`src/rtl/dsm_pkg.sv`:
```
// ---------------------------------------------------------------------------
// dsm_pkg
//   Shared definitions for the delta-sigma sample sequencer:
//     VIN_FS / VIN_FS_NEG : +1.0 V / -1.0 V full-scale codes (0x0_8000 / 0xF_8000
//                           in a 20-bit word), held as 32-bit signed values so
//                           they work for any sample width up to 32 bits.
//     state_t             : sequencer FSM encoding.
//     sat_fs()            : clamps a sign-extended sample into full scale.
// ---------------------------------------------------------------------------
package dsm_pkg;

   localparam logic signed [31:0] VIN_FS     = 32'sh0000_8000;
   localparam logic signed [31:0] VIN_FS_NEG = -32'sh0000_8000;

   typedef enum logic [2:0] {
      IDLE     = 3'd0,
      PRIME    = 3'd1,
      RUN      = 3'd2,
      UNDERRUN = 3'd3,
      RAMP     = 3'd4
   } state_t;

   function automatic logic signed [31:0] sat_fs(input logic signed [31:0] x);
      if (x > VIN_FS)
         return VIN_FS;
      else if (x < VIN_FS_NEG)
         return VIN_FS_NEG;
      else
         return x;
   endfunction

endpackage

```
`src/rtl/dsm_sample_fifo.sv`:
```
// ---------------------------------------------------------------------------
// dsm_sample_fifo
//   Small synchronous sample FIFO.
//   Ports:
//     clock, reset    : clock, synchronous active-high reset
//     push, push_data : write request / data (ignored when full or flushing)
//     pop             : read request (ignored when empty or flushing)
//     flush           : empties the FIFO on the next edge
//     head            : oldest entry, valid whenever !empty
//     level           : occupancy 0..DEPTH
//     full, empty     : occupancy flags from the registered level
// ---------------------------------------------------------------------------
module dsm_sample_fifo #(
   parameter int DATA_W = 20,
   parameter int DEPTH  = 4
) (
   input  logic                       clock,
   input  logic                       reset,
   input  logic                       push,
   input  logic [DATA_W-1:0]          push_data,
   input  logic                       pop,
   input  logic                       flush,
   output logic [DATA_W-1:0]          head,
   output logic [$clog2(DEPTH):0]     level,
   output logic                       full,
   output logic                       empty
);

   localparam int PTR_W = $clog2(DEPTH);
   localparam int LVL_W = PTR_W + 1;

   logic [DATA_W-1:0] mem [DEPTH];
   logic [PTR_W-1:0]  wr_ptr_reg;
   logic [PTR_W-1:0]  rd_ptr_reg;
   logic [LVL_W-1:0]  level_reg;
   logic              push_ok;
   logic              pop_ok;

   assign full  = (level_reg == LVL_W'(DEPTH));
   assign empty = (level_reg == '0);

   // Full blocks a push even when a pop happens in the same cycle.
   assign push_ok = push && !full && !flush;
   assign pop_ok  = pop && !empty && !flush;

   always_ff @(posedge clock) begin
      if (push_ok)
         mem[wr_ptr_reg] <= push_data;
   end

   always_ff @(posedge clock) begin
      if (reset || flush) begin
         wr_ptr_reg <= '0;
         rd_ptr_reg <= '0;
         level_reg  <= '0;
      end else begin
         if (push_ok)
            wr_ptr_reg <= wr_ptr_reg + 1'b1;
         if (pop_ok)
            rd_ptr_reg <= rd_ptr_reg + 1'b1;
         level_reg <= level_reg + LVL_W'(push_ok) - LVL_W'(pop_ok);
      end
   end

   // Combinational head so a pop and its use on vin land on the same edge;
   // with only a handful of entries this maps to distributed RAM.
   assign head  = mem[rd_ptr_reg];
   assign level = level_reg;

endmodule

```
`src/rtl/dsm_sample_sequencer.sv`:
```
// ---------------------------------------------------------------------------
// dsm_sample_sequencer
//   Feeds the delta-sigma modulator: buffers PCM samples, holds each one on
//   vin for OSR modulator updates, and generates the modulator update strobe
//   and reset. Handles start-up priming, underrun and stop sequencing.
//   Ports:
//     clock, reset   : clock, synchronous active-high reset
//     enable         : 1 = run modulator, 0 = stop at the end of the period
//     s_valid/s_ready/s_data : sample input stream (saturated to full scale)
//     vin            : registered modulator input
//     dsm_en         : modulator update strobe
//     dsm_reset      : modulator state reset, active-high
//     sample_strobe  : 1-cycle pulse when vin takes a newly popped sample
//     underrun_cnt   : saturating count of periods with no sample
//     fifo_level     : sample FIFO occupancy
//   Build option DSM_SOFTSTOP_EN: when defined, stopping ramps vin to zero by
//   RAMP_STEP per update before returning to IDLE; otherwise stop is immediate.
// ---------------------------------------------------------------------------
module dsm_sample_sequencer
   import dsm_pkg::*;
#(
   parameter int DATA_W     = 20,
   parameter int OSR        = 64,
   parameter int TICK_DIV   = 1,
   parameter int FIFO_DEPTH = 4
`ifdef DSM_SOFTSTOP_EN
   ,
   parameter logic [DATA_W-1:0] RAMP_STEP = DATA_W'('h100)
`endif
) (
   input  logic                           clock,
   input  logic                           reset,
   input  logic                           enable,
   input  logic                           s_valid,
   output logic                           s_ready,
   input  logic [DATA_W-1:0]              s_data,
   output logic [DATA_W-1:0]              vin,
   output logic                           dsm_en,
   output logic                           dsm_reset,
   output logic                           sample_strobe,
   output logic [15:0]                    underrun_cnt,
   output logic [$clog2(FIFO_DEPTH):0]    fifo_level
);

   localparam int LVL_W = $clog2(FIFO_DEPTH) + 1;
   localparam int DIV_W = (TICK_DIV > 1) ? $clog2(TICK_DIV) : 1;
   localparam int PH_W  = $clog2(OSR);

   state_t             state_reg;
   logic [DIV_W-1:0]   div_reg;
   logic [PH_W-1:0]    phase_reg;
   logic [DATA_W-1:0]  vin_reg;
   logic               dsm_reset_reg;
   logic               sample_strobe_reg;
   logic [15:0]        underrun_cnt_reg;

   logic               ticking;
   logic               boundary;
   logic               fifo_push;
   logic               fifo_pop;
   logic               fifo_flush;
   logic               fifo_full;
   logic               fifo_empty;
   logic [DATA_W-1:0]  fifo_head;
   logic [DATA_W-1:0]  push_data;
   logic [LVL_W-1:0]   level_w;

`ifdef DSM_SOFTSTOP_EN
   // Step vin toward zero, clamping so it never crosses zero.
   function automatic logic [DATA_W-1:0] ramp_toward_zero(input logic [DATA_W-1:0] v);
      logic signed [DATA_W-1:0] v_s;
      logic signed [DATA_W-1:0] step_s;
      v_s    = $signed(v);
      step_s = $signed(RAMP_STEP);
      if (v_s > step_s)
         return v - RAMP_STEP;
      else if (v_s < -step_s)
         return v + RAMP_STEP;
      else
         return '0;
   endfunction
`endif

   // Saturate the incoming sample before it is stored.
   assign push_data = DATA_W'(sat_fs(32'($signed(s_data))));

   assign s_ready   = !fifo_full && (state_reg != IDLE) && (state_reg != RAMP);
   assign fifo_push = s_valid && s_ready;

   assign ticking  = (state_reg == RUN) || (state_reg == UNDERRUN) || (state_reg == RAMP);
   assign dsm_en   = ticking && (div_reg == DIV_W'(TICK_DIV - 1));
   assign boundary = dsm_en && (phase_reg == PH_W'(OSR - 1));

   // FIFO pop/flush decisions, shared with the FSM below so both agree.
   always_comb begin
      fifo_pop   = 1'b0;
      fifo_flush = 1'b0;
      case (state_reg)
         IDLE: fifo_flush = 1'b1;
         PRIME: begin
            if (!enable)
               fifo_flush = 1'b1;
            else if (level_w >= LVL_W'(FIFO_DEPTH / 2))
               fifo_pop = 1'b1;
         end
         RUN, UNDERRUN: begin
            if (boundary) begin
               if (!enable) begin
`ifndef DSM_SOFTSTOP_EN
                  fifo_flush = 1'b1;
`endif
               end else if (!fifo_empty) begin
                  fifo_pop = 1'b1;
               end
            end
         end
`ifdef DSM_SOFTSTOP_EN
         RAMP: begin
            if (dsm_en && (vin_reg == '0))
               fifo_flush = 1'b1;
         end
`endif
         default: ;
      endcase
   end

   dsm_sample_fifo #(
      .DATA_W (DATA_W),
      .DEPTH  (FIFO_DEPTH)
   ) u_fifo (
      .clock     (clock),
      .reset     (reset),
      .push      (fifo_push),
      .push_data (push_data),
      .pop       (fifo_pop),
      .flush     (fifo_flush),
      .head      (fifo_head),
      .level     (level_w),
      .full      (fifo_full),
      .empty     (fifo_empty)
   );

   always_ff @(posedge clock) begin
      if (reset) begin
         state_reg         <= IDLE;
         div_reg           <= '0;
         phase_reg         <= '0;
         vin_reg           <= '0;
         dsm_reset_reg     <= 1'b1;
         sample_strobe_reg <= 1'b0;
         underrun_cnt_reg  <= '0;
      end else begin
         sample_strobe_reg <= 1'b0;

         if (ticking) begin
            div_reg <= dsm_en ? '0 : div_reg + 1'b1;
            if (dsm_en)
               phase_reg <= (phase_reg == PH_W'(OSR - 1)) ? '0 : phase_reg + 1'b1;
         end

         case (state_reg)
            IDLE: begin
               vin_reg       <= '0;
               dsm_reset_reg <= 1'b1;
               div_reg       <= '0;
               phase_reg     <= '0;
               if (enable)
                  state_reg <= PRIME;
            end

            PRIME: begin
               if (!enable) begin
                  state_reg <= IDLE;
               end else if (fifo_pop) begin
                  vin_reg           <= fifo_head;
                  sample_strobe_reg <= 1'b1;
                  div_reg           <= '0;
                  phase_reg         <= '0;
                  dsm_reset_reg     <= 1'b0;
                  state_reg         <= RUN;
               end
            end

            RUN, UNDERRUN: begin
               // Only a period boundary changes anything, so a stop request
               // never truncates the period in progress.
               if (boundary) begin
                  if (!enable) begin
`ifdef DSM_SOFTSTOP_EN
                     state_reg <= RAMP;
`else
                     state_reg     <= IDLE;
                     vin_reg       <= '0;
                     dsm_reset_reg <= 1'b1;
`endif
                  end else if (fifo_pop) begin
                     vin_reg           <= fifo_head;
                     sample_strobe_reg <= 1'b1;
                     state_reg         <= RUN;
                  end else begin
                     vin_reg <= '0;
                     if (underrun_cnt_reg != 16'hFFFF)
                        underrun_cnt_reg <= underrun_cnt_reg + 1'b1;
                     state_reg <= UNDERRUN;
                  end
               end
            end

`ifdef DSM_SOFTSTOP_EN
            RAMP: begin
               // enable is deliberately ignored until the ramp reaches IDLE.
               if (dsm_en) begin
                  if (vin_reg == '0) begin
                     state_reg     <= IDLE;
                     dsm_reset_reg <= 1'b1;
                  end else begin
                     vin_reg <= ramp_toward_zero(vin_reg);
                  end
               end
            end
`endif

            default: state_reg <= IDLE;
         endcase
      end
   end

   assign vin           = vin_reg;
   assign dsm_reset     = dsm_reset_reg;
   assign sample_strobe = sample_strobe_reg;
   assign underrun_cnt  = underrun_cnt_reg;
   assign fifo_level    = level_w;

endmodule

```
`config.mk`:
```
export PLATFORM = ihp-sg13g2
export DESIGN_NAME = dsm_sample_sequencer
export DESIGN_NICKNAME = d
export VERILOG_FILES = /design/src/rtl/dsm_pkg.sv /design/src/rtl/dsm_sample_fifo.sv /design/src/rtl/dsm_sample_sequencer.sv
export SDC_FILE = /design/constraint.sdc
export NUM_CORES = 1
export LEC_CHECK = 0
export BUFFER_PORTS_ARGS = -buffer_cell sg13g2_buf_2
export CORE_ASPECT_RATIO = 1.5
export CORE_MARGIN = 25
export CORE_UTILIZATION = 48
export DETAILED_ROUTE_END_ITERATION = 16
export PLACE_DENSITY = 0.7
export SLEW_MARGIN = 25
export SYNTH_ARGS = -nofsm -noshare
export SYNTH_HDL_FRONTEND = slang
export SYNTH_SLANG_ARGS = --single-unit
```
`constraint.sdc`:
```
create_clock -name clock -period 1.6 [get_ports clock]
set_input_delay 0.16 -clock clock [delete_from_list [all_inputs] [get_ports clock]]
set_output_delay 0.16 -clock clock [all_outputs]
set_load 0.005 [all_outputs]
```
==> results.py, run 1 <==
metrics = {
    "outcome": {
        "status": "complete, but fails checks",
        "violations": "max-fanout violations",
    },
    "pwr": {
        "p_per_area_nw_per_um2": 612,
        "power.share.clock_pct": 48.7,
        "power.total_mw": 8.52,
        "comb_power_share_pct": 2.4,
        "seq_power_share_pct": 48.9,
        "leakage_nw": 607,
        "swShare_pct": 15.5,
        "peakVddDrop_uv": 9830,
        "intPower_mw": 7.20,
        "p_sw_mw": 1.32,
    },
    "cells_and_area": {
        "areaGrowthSynthToFinish_pct": 27.7,
        "regArea_um2": 5930,
        "nets": 869,
        "largest_register_ffs": 68,
        "fill_cells": 1107,
        "final_cell_mix": "121 x dfrbpq_1, 121 x tiehi, 99 x o21ai_1",
        "multi_input_area_um2": 4280,
        "diodes": 0,
        "drive_gt1_share_pct": 15.8,
    },
    "synthesis": {
        "ys_ff_latch": 121,
        "ys_warn_count": 1,
        "synth_cell_type_count": 34,
        "ys.flop_type": "dfrbpq_1",
        "synth.cell_area_um2": 10900,
        "syn_avg_cell_area_um2": 18.2,
        "ys_seq_area_share_pct": 54.4,
        "synthCells": 599,
    },
    "floorplanning": {
        "die-height_um": 235,
        "start_util_pct": 49.1,
        "ioPinCount": 67,
        "coreArea_um2": 22200,
        "fp-row-count": 48,
        "fp.dieArea_um2": 40600,
        "die_x_um": 173,
        "n_tap_cell": 0,
    },
    "worst_setup_path": {
        "startpoint_type": "register",
        "path_class": "register to register",
        "critPathArrivalTime_ns": 1.72,
        "crit_fanout": 8,
        "cp.required_ns": 1.82,
        "cp-end-kind": "register",
    },
    "drt": {
        "drt_pass1_iterations": 4,
        "wl_metal4_um": 598,
        "route.detailed.drc": 0,
        "drtIter0Drc": 266,
        "routed_wl_mm": 21.4,
        "routed-wl-metal3_mm": 7.83,
        "dr_total_vias": 4944,
        "wl_metal2_mm": 12.9,
        "via_per_inst": 5.82,
        "wl_per_cell_um": 25.1,
        "ant_nets": 0,
    },
    "timing": {
        "drv_fanout": 1,
        "rsz0062_at_grt": "false",
        "fin_crit_sh_pct": 93.3,
        "worst_pin_slew_ns": 0.379,
        "hold_viol_final": 0,
        "fmax_mhz": 670,
        "setup_violations": 0,
        "drv_slew": 0,
        "fin_tns_setup_ns": 0,
        "skew_ns": 0.00807,
        "slew_headroom_pct": 84.9,
        "period_needed_ns": 1.49,
    },
    "global_routing": {
        "grt_pass1_vias": 4890,
        "grt-ovfl-total": 0,
        "antenna_found_initial": 0,
        "grt_pass1_wl_mm": 33.4,
        "grt_usage_pct": 7.11,
        "grt_start_max_net_pins": 17,
    },
    "clock_tree": {
        "worstSkewPairLatency_ns": 0.37,
        "cts_tree": "built",
        "cts.path.max_buffers": 3,
        "cts_setup_buffers": 0,
        "cts_buffers": 49,
        "ctsRootBufferMaster": "buf_8",
        "cts.sinks": 121,
        "post_cts_resized": 0,
        "cts_max_level": 5,
        "path_clk_slew_ns": 0.02,
    },
    "flow_run": {
        "drv_cap": 0,
    },
    "place": {
        "io_buffers": 66,
        "place_congestion": 0.514,
        "dpl.hpwl_mm": 16.0,
    },
    "hold_path": {
        "hp-class": "input pin to register",
    },
}
critical path, stage by stage, from the launching register on:
cell,delay (ns)
dfrbpq_1,0.23
nand2b_1,0.17
or3_1,0.28
o21ai_1,0.15
buf_1,0.16
buf_1,0.19
nand3_1,0.11
o21ai_1,0.06
stage by stage:
stage               std cells  util [%]  hold slack (ns)  worst slack (ns)  instance area (µm²)
global placement          789      55.4            0.271             0.191                12300
floorplan                 719         -            0.262             0.365                11800
detailed placement        789      55.4            0.277             0.152                12300
finish                    850      62.7           0.0512             0.106                13900
global route              850      62.7           0.0320           0.00382                13900
CTS                       850      62.7           0.0335             0.135                13900
synthesized netlist by cell type, drive strengths merged, types with 7 or more instances:
master  number  area [µm²]
mux2        12         218
buf         50         521
nor2b        7        63.5
nor3        11         107
nor2        33         240
inv         29         158
nand4       13         142
o21ai       99         898
nand2       91         668
nor4        22         272
dfrbpq     121        5930
nand3       29         263
a21oi       14         132
xnor2       13         189
mux4        17         648
metal layers:
metal	global-route usage (%)	part of all wire [%]	up-vias
Metal1	-	-	2585
Metal2	20.5	61	2249
Metal3	9.20	37	110
Metal4	0.132	2.8	0
Metal5	0	0	-
what timing repair did:
| item | 4_1_cts | 5_1_grt |
|---|---|---|
| hold buffers | 5 | 0 |
| hold endpoints to repair | 11 | 0 |
| endpoints found under the setup margin | 0 | 0 |
kinds of logic (layout without fill, tap and decap cells):
logic type                after synthesis  count (layout)  synth area share, %
AOI/OAI and AO/OA                     122             122                 10.5
xor gates and xnor gates               16              16                 2.13
muxes                                  29              29                 7.94
buffers and inverters                  79             210                 6.23
and+or+nand+nor                       231             231                 18.8
DFF                                   121             121                 54.4
other                                   1             121               0.0666
layout make-up:
| type | instances | share of cell area [%] |
|---|---|---|
| multi-input cells | 398 | 30.8 |
| clock inverters | 7 | 0.274 |
| repair buffers | 125 | 8.12 |
| inverters | 29 | 1.13 |
| flip-flops and latches | 121 | 42.6 |
| tie cells | 121 | 6.31 |
| clock buffers | 49 | 10.8 |
power by group through the flow:
stage | clock network, mW | registers [mW] | logic (mW)
6_report | 4.15 | 4.17 | 0.205
5_1_grt | 4.33 | 4.17 | 0.227
4_1_cts | 4.17 | 4.17 | 0.198
3_5_place_dp | 0 | 4.20 | 0.188
3_3_place_gp | 0 | 4.19 | 0.185
2_1_floorplan | 0 | 4.19 | 0.135
final timing paths:
kind / from / end / slack (ns) / depth (start not counted)
setup / recovery: phase_reg[0] / vin[12] / 0.11 / 7
hold reg to reg: u_fifo.mem[2][15] / u_fifo.mem[2][15] / 0.28 / 2
hold / removal: s_data[19] / u_fifo.mem[2][19] / 0.05 / 2
setup reg to reg: phase_reg[0] / vin[12] / 0.11 / 7
Note: power is estimated with default switching activity, not from simulation.
==> inputs of run 2 (changes only) <==
- PLACE_DENSITY: 0.7 -> 0.69
- SYNTH_HIERARCHICAL: not set -> 1
==> run 2 against run 1 <==
The flow still finishes with violations (max-fanout violations). Register-to-register slack about the same. Core utilization up 1.6 points. Cell area up 12%. Critical path depth up 4. Largest cell class unchanged. Non-clock buffer count up 22. Highest routed layer unchanged. Hold slack better by 0.013 ns.
==> results.py, run 2 <==
metrics = {
    "outcome": {
        "status": "complete, but fails checks",
        "violations": "max-fanout violations",
    },
    "timing": {
        "drv_fanout": 1,
        "setup_violations": 0,
        "period_needed_ns": 1.51,
        "fin_crit_sh_pct": 94.2,
        "drv_slew": 0,
        "fmax_mhz": 664,
        "whs_ns": 0.0643,
        "worst_pin_slew_ns": 0.349,
        "fin_tns_setup_ns": 0,
        "skew_ns": 0.0109,
        "slew_headroom_pct": 86.1,
        "hold_viol_final": 0,
        "fin_ws_ns": 0.0935,
    },
    "floorplanning": {
        "n_tap_cell": 0,
        "die_x_um": 179,
        "fp.dieArea_um2": 43500,
        "ioPinCount": 67,
        "start_util_pct": 49.4,
        "die-height_um": 243,
        "coreArea_um2": 24200,
        "fp-row-count": 50,
    },
    "synthesis": {
        "synth_cell_type_count": 38,
        "synthTopCellsByCount": "136 x dfrbpq_1, 62 x mux2_1, 35 x inv_1",
        "syn_avg_cell_area_um2": 22.3,
        "synthCells": 537,
        "ys_warn_count": 4,
        "ys_ff_latch": 136,
        "ys_seq_area_share_pct": 55.7,
        "ys.flop_type": "dfrbpq_1",
        "yosysTopAreaCell": "dfrbpq_1",
        "synth_most_common_cell": "dfrbpq_1",
        "netlist_top_cells_area": "dfrbpq_1 56%, mux2_1 9.4%, mux4_1 6.4%, mux2_2 3.3%, a21o_1 2.4%",
        "netlist.area_leader.share_pct": 55.7,
        "synth.cell_area_um2": 12000,
    },
    "clock_tree": {
        "cts.path.max_buffers": 3,
        "cts_buffers": 49,
        "cts_tree": "built",
        "ctsRootBufferMaster": "buf_8",
        "cts.sinks": 136,
        "worstSkewPairLatency_ns": 0.37,
        "path_clk_slew_ns": 0.02,
        "cts_max_level": 5,
    },
    "worst_setup_path": {
        "cp-end-kind": "register",
        "crit_family": "simple AND/OR/NAND/NOR gates",
        "worst-path-buf-inv": 4,
        "cp_slowest_cell": "mux2_2",
        "cp_cell_sequence": "nand2b_1 > or4_1 > o21ai_1 > inv_1 > a21oi_2 > nand2b_1 > buf_1 > nor4_2 > buf_8 > buf_2 > mux2_2",
        "critPathArrivalTime_ns": 1.74,
        "cp.required_ns": 1.84,
        "cp_slowest_stage_delay_ns": 0.20,
        "path_common_cell": "nand2b_1",
        "path_class": "register to register",
        "crit_fanout": 8,
        "startpoint_type": "register",
    },
    "cells_and_area": {
        "diodes": 0,
        "areaGrowthSynthToFinish_pct": 30.3,
        "drive_gt1_share_pct": 21.7,
        "stdcell_count": 843,
        "nets": 861,
        "fill_cells": 1160,
        "fin_util_pct": 64.3,
        "layout_commonest_cell": "tiehi",
        "largest_register_ffs": 80,
        "fin_area_um2": 15600,
        "final_cell_mix": "136 x tiehi, 133 x dfrbpq_1, 78 x buf_2",
    },
    "place": {
        "place_area_um2": 13900,
        "place_congestion": 0.554,
        "io_buffers": 66,
        "place_inst": 777,
        "dpl.hpwl_mm": 16.3,
        "pre_cts_ws_ns": -0.0210,
    },
    "drt": {
        "wl_per_cell_um": 25.5,
        "route.detailed.drc": 0,
        "via_per_inst": 5.60,
        "drtIter0Drc": 196,
        "drt_pass1_iterations": 4,
        "dr_total_vias": 4717,
        "routed_wl_mm": 21.5,
        "ant_nets": 0,
    },
    "global_routing": {
        "grt-ovfl-total": 0,
        "grt_pass1_vias": 4992,
        "grt_usage_pct": 6.82,
        "grt_pass1_wl_mm": 33.3,
        "grt_start_max_net_pins": 17,
        "antenna_found_initial": 0,
    },
    "pwr": {
        "leakage_nw": 648,
        "p_per_area_nw_per_um2": 581,
        "peakVddDrop_uv": 4580,
        "power.total_mw": 9.06,
    },
    "flow_run": {
        "drv_cap": 0,
    },
    "hold_path": {
        "hp-class": "input pin to register",
    },
}
run 2: cell types whose count changed in the layout (fill, tap and decap cells not counted), moves of 19 or more:
cell and change:
mux2_1 +50, nand3_1 -22, nor3_1 +19, o21ai_1 -88
nand2_1 -79, mux2_2 +20
run 2: timing repair:
item                       4_1_cts  5_1_grt
pin swaps                        0        6
setup endpoints to repair       22       40
hold endpoints to repair         1        0
setup buffers                    1        8
gates resized for setup          1       11
hold buffers                     1        0
run 2: cell type report:
cell class	count	area [µm²]	area share (%)
Clock buffer	49	1500	9.65
Clock inverter	8	43.5	0.279
Inverter	35	191	1.22
Multi-Input combinational cell	332	4700	30.2
Sequential cell	136	6670	42.8
Tie cell	136	987	6.34
Timing Repair Buffer	147	1480	9.51
run 2: per-layer routing:
layer | part of all wire (%) | wire, µm | track usage [%]
Metal2 | 57 | 12300 | 18.1
Metal4 | 1.3 | 288 | 0
Metal5 | 0 | 0 | 0
Metal3 | 41 | 8890 | 10.1
run 2: power by group:
| group | switching (mW) | internal, mW |
|---|---|---|
| Sequential | 0.0117 | 4.65 |
| Clock | 1.22 | 2.97 |
| Combinational | 0.108 | 0.0908 |
run 2: kinds of logic (layout without fill, tap and decap cells):
logic type             Yosys count  after routing  share of synthesized area [%]
AO/OA/AOI/OAI                   61             61                           5.48
XOR/XNOR                        16             16                           1.94
buffers and inverters           67            239                           5.07
flip-flops                     136            136                           55.7
multiplexers                   102            102                           19.1
other                            2            136                          0.121
AND/OR/NAND/NOR                153            153                           12.5
run 2: worst reg2reg max path, delay by kind of cell (launching register included):
family,cells,stage delay [ns]
AO/OA/AOI/OAI,2,0.12
buffers and inverters,4,0.43
flip-flops,1,0.18
multiplexers,1,0.20
AND/OR/NAND/NOR,4,0.45
run 2: worst paths after layout:
check | endpoint | cells past startpoint | start | slack [ns]
setup / recovery | u_fifo/mem[0][0] | 11 | div_reg | 0.09
hold reg to reg | u_fifo/mem[2][8] | 1 | u_fifo/mem[2][8] | 0.31
hold / removal | u_fifo/mem[3][19] | 2 | s_data[19] | 0.06
setup reg to reg | u_fifo/mem[0][0] | 11 | div_reg | 0.09
==> inputs of run 3 (changes only) <==
- ABC_AREA: not set -> 1
==> run 3 against run 2 <==
The run ends with max-fanout violations, negative setup slack unresolved. Register-to-register slack got worse by 0.15 ns. Clock power barely moved. First-iteration DRC count rose by 93%. Cell area rose by 10%. Routed wire length rose by 17%. Clock skew fell by 0.0053 ns. Critical path depth rose by 9. Critical path type unchanged. Synthesized area rose by 2.7%.
==> results.py, run 3 <==
metrics = {
    "synthesis": {
        "synthCells": 802,
        "synth_cell_type_count": 29,
        "ys.flop_type": "dfrbpq_1",
        "ys_ff_latch": 136,
        "synth.cell_area_um2": 12300,
        "synth_most_common_cell": "nand2_1",
        "yosysTopAreaCell": "dfrbpq_1",
        "synthTopCellsByCount": "183 x nand2_1, 136 x dfrbpq_1, 90 x o21ai_1",
        "netlist_top_cells_area": "dfrbpq_1 54%, nand2_1 11%, o21ai_1 6.7%, a21oi_1 4.7%, nor2_1 3.4%",
        "ys_warn_count": 4,
        "netlist.area_leader.share_pct": 54.3,
        "syn_avg_cell_area_um2": 15.3,
        "ys_seq_area_share_pct": 54.3,
    },
    "clock_tree": {
        "cts_buffers": 49,
        "cts_max_level": 5,
        "path_clk_slew_ns": 0.02,
        "cts.sinks": 136,
        "cts_tree": "built",
        "ctsRootBufferMaster": "buf_8",
        "cts.path.max_buffers": 3,
        "worstSkewPairLatency_ns": 0.37,
    },
    "timing": {
        "rsz0062_at_grt": "true",
        "hold_viol_final": 0,
        "drv_slew": 0,
        "period_needed_ns": 1.65,
        "fmax_mhz": 605,
        "whs_ns": 0.0747,
        "slew_headroom_pct": 90.7,
        "worst_pin_slew_ns": 0.234,
        "fin_ws_ns": -0.0518,
        "drv_fanout": 1,
        "fin_crit_sh_pct": 103,
        "fin_tns_setup_ns": -0.254,
        "setup_violations": 15,
        "skew_ns": 0.00567,
    },
    "pwr": {
        "power.total_mw": 10.2,
        "comb_power_share_pct": 8.6,
        "p_sw_mw": 1.85,
        "swShare_pct": 18.1,
        "leakage_nw": 615,
        "seq_power_share_pct": 50.0,
        "intPower_mw": 8.37,
        "power.share.clock_pct": 41.4,
        "p_per_area_nw_per_um2": 595,
        "peakVddDrop_uv": 7170,
    },
    "worst_setup_path": {
        "cp_cell_sequence": "inv_4 > nor3_2 > nand2_2 > nor2b_2 > nand2_2 > nor2b_2 > nand2_2 > inv_2 > nor2_2 > a21oi_2 > inv_2 > nand3_1 > buf_1 > inv_2 > nand3_1 > buf_2 > buf_8 > buf_8 > nand2_1 > o21ai_1",
        "reg2reg_to": "u_fifo/mem[0][0]",
        "timing.rr.start": "state_reg[1]",
        "critPathArrivalTime_ns": 1.88,
        "path_class": "register to register",
        "cp.required_ns": 1.83,
        "cp-end-kind": "register",
        "cp_slowest_stage_delay_ns": 0.19,
        "startpoint_type": "register",
        "r2r_cells": 20,
        "crit_fanout": 5,
        "r2r_slack_ns": -0.05,
        "cp_slowest_cell": "dfrbpq_2",
    },
    "floorplanning": {
        "die-height_um": 246,
        "die_x_um": 181,
        "fp-row-count": 51,
        "coreArea_um2": 25100,
        "ioPinCount": 67,
        "n_tap_cell": 0,
        "fp.dieArea_um2": 44400,
        "start_util_pct": 49.0,
    },
    "drt": {
        "wl_per_cell_um": 21.8,
        "wl_metal4_um": 649,
        "routed_wl_mm": 25.0,
        "routed.top_layer": "Metal4",
        "route.detailed.drc": 0,
        "dr_total_vias": 6135,
        "wl_metal2_mm": 14.2,
        "ant_nets": 0,
        "drtIter0Drc": 379,
        "drt_pass1_iterations": 4,
        "via_per_inst": 5.33,
        "routed-wl-metal3_mm": 10.2,
    },
    "cells_and_area": {
        "diodes": 0,
        "largest_register_ffs": 80,
        "areaGrowthSynthToFinish_pct": 39.8,
        "nets": 1167,
        "final_cell_mix": "136 x tiehi, 131 x dfrbpq_1, 116 x nand2_1",
        "stdcell_count": 1150,
        "layout_commonest_cell": "tiehi",
        "fill_cells": 1216,
        "drive_gt1_share_pct": 26.0,
        "fin_area_um2": 17200,
    },
    "flow_run": {
        "drv_cap": 0,
    },
    "global_routing": {
        "grt_start_max_net_pins": 17,
        "grt-ovfl-total": 0,
        "grt_pass1_wl_mm": 37.4,
        "antenna_found_initial": 0,
        "grt_pass1_vias": 5966,
        "grt_usage_pct": 7.17,
    },
    "outcome": {
        "violations": "max-fanout violations, negative setup slack",
        "status": "complete, but fails checks",
    },
    "place": {
        "place_inst": 1058,
        "io_buffers": 66,
        "place_congestion": 0.516,
        "place_area_um2": 14200,
        "dpl.hpwl_mm": 18.0,
    },
    "hold_path": {
        "hold-path-endpoint": "state_reg[0]",
        "holdPathStages": 3,
        "min-delay-start": "enable",
        "hp-class": "input pin to register",
    },
}
## run 3: cell count changes after synthesis, moves of 31 or more
cell     change
mux2_1      -62
a21oi_1     +44
nor2_1      +31
o21ai_1     +79
nand2_1    +171
nand3_1     +32
inv_1       +38
## run 3: worst max path at each step
stage / end / start / slack (ns) / cells after the start
final: u_fifo/mem[0][0] / state_reg[1] / -0.05 / 20
after global routing: u_fifo/level[2] / state_reg[1] / -0.17 / 18
after CTS: vin[5] / phase_reg[0] / 0.0002 / 16
after detailed placement: u_fifo/level[2] / phase_reg[0] / -0.01 / 18
after global placement: vin[0] / phase_reg[0] / -0.0009 / 16
after floorplan: u_fifo/level[2] / state_reg[1] / 0.01 / 18
## run 3: area by class of cell
cell class              count  area [µm²]  share of cell area [%]
inverters                  76         439                    2.56
tie cells                 136         987                    5.75
clock buffers              50        1510                    8.81
repair buffers            205        2560                    14.9
multi-input cells         539        4950                    28.9
clock inverters             8        43.5                   0.254
flip-flops and latches    136        6670                    38.9
## run 3: through the flow
step / setup slack (ns) / util [%]
floorplan: 0.0119 / -
finish: -0.0518 / 68.4
global placement: -0.000850 / 56.8
global route: -0.174 / 68.4
detailed placement: -0.0136 / 56.8
CTS: 0.000230 / 63.3
## run 3: kinds of logic (layout without fill, tap and decap cells)
group	after synthesis	after routing	synth area share [%]
AOI/OAI and AO/OA	176	176	13.4
xor gates and xnor gates	6	6	0.709
buffers and inverters	125	339	7.97
DFF	136	136	54.3
other	2	136	0.118
and+or+nand+nor	357	357	23.5
## run 3: metal layers
layer	vias up	global-route usage, %
Metal4	0	0.0695
Metal3	111	10.7
Metal2	2722	18.8
Metal5	-	0
Metal1	3302	-
## run 3: critical path, delay by kind of cell, from the launching register on
| kind | cells | cell delay, ns |
|---|---|---|
| flops | 1 | 0.19 |
| simple gates | 10 | 0.68 |
| buf+inv | 8 | 0.50 |
| compound gates | 2 | 0.13 |
## run 3: what timing repair did
action,4_1_cts,5_1_grt
endpoints found under the hold margin,3,0
hold buffers,1,0
pin swaps,3,21
setup buffers,3,32
endpoints found under the setup margin,27,123
gates resized for setup,11,173
## run 3: power by group through the flow
stage	Combinational, mW	Sequential [mW]	Clock [mW]
2_1_floorplan	0.514	5.10	0
3_3_place_gp	0.754	5.13	0
3_5_place_dp	0.769	5.13	0
4_1_cts	0.784	5.10	4.25
5_1_grt	0.991	5.13	4.43
6_report	0.882	5.11	4.23
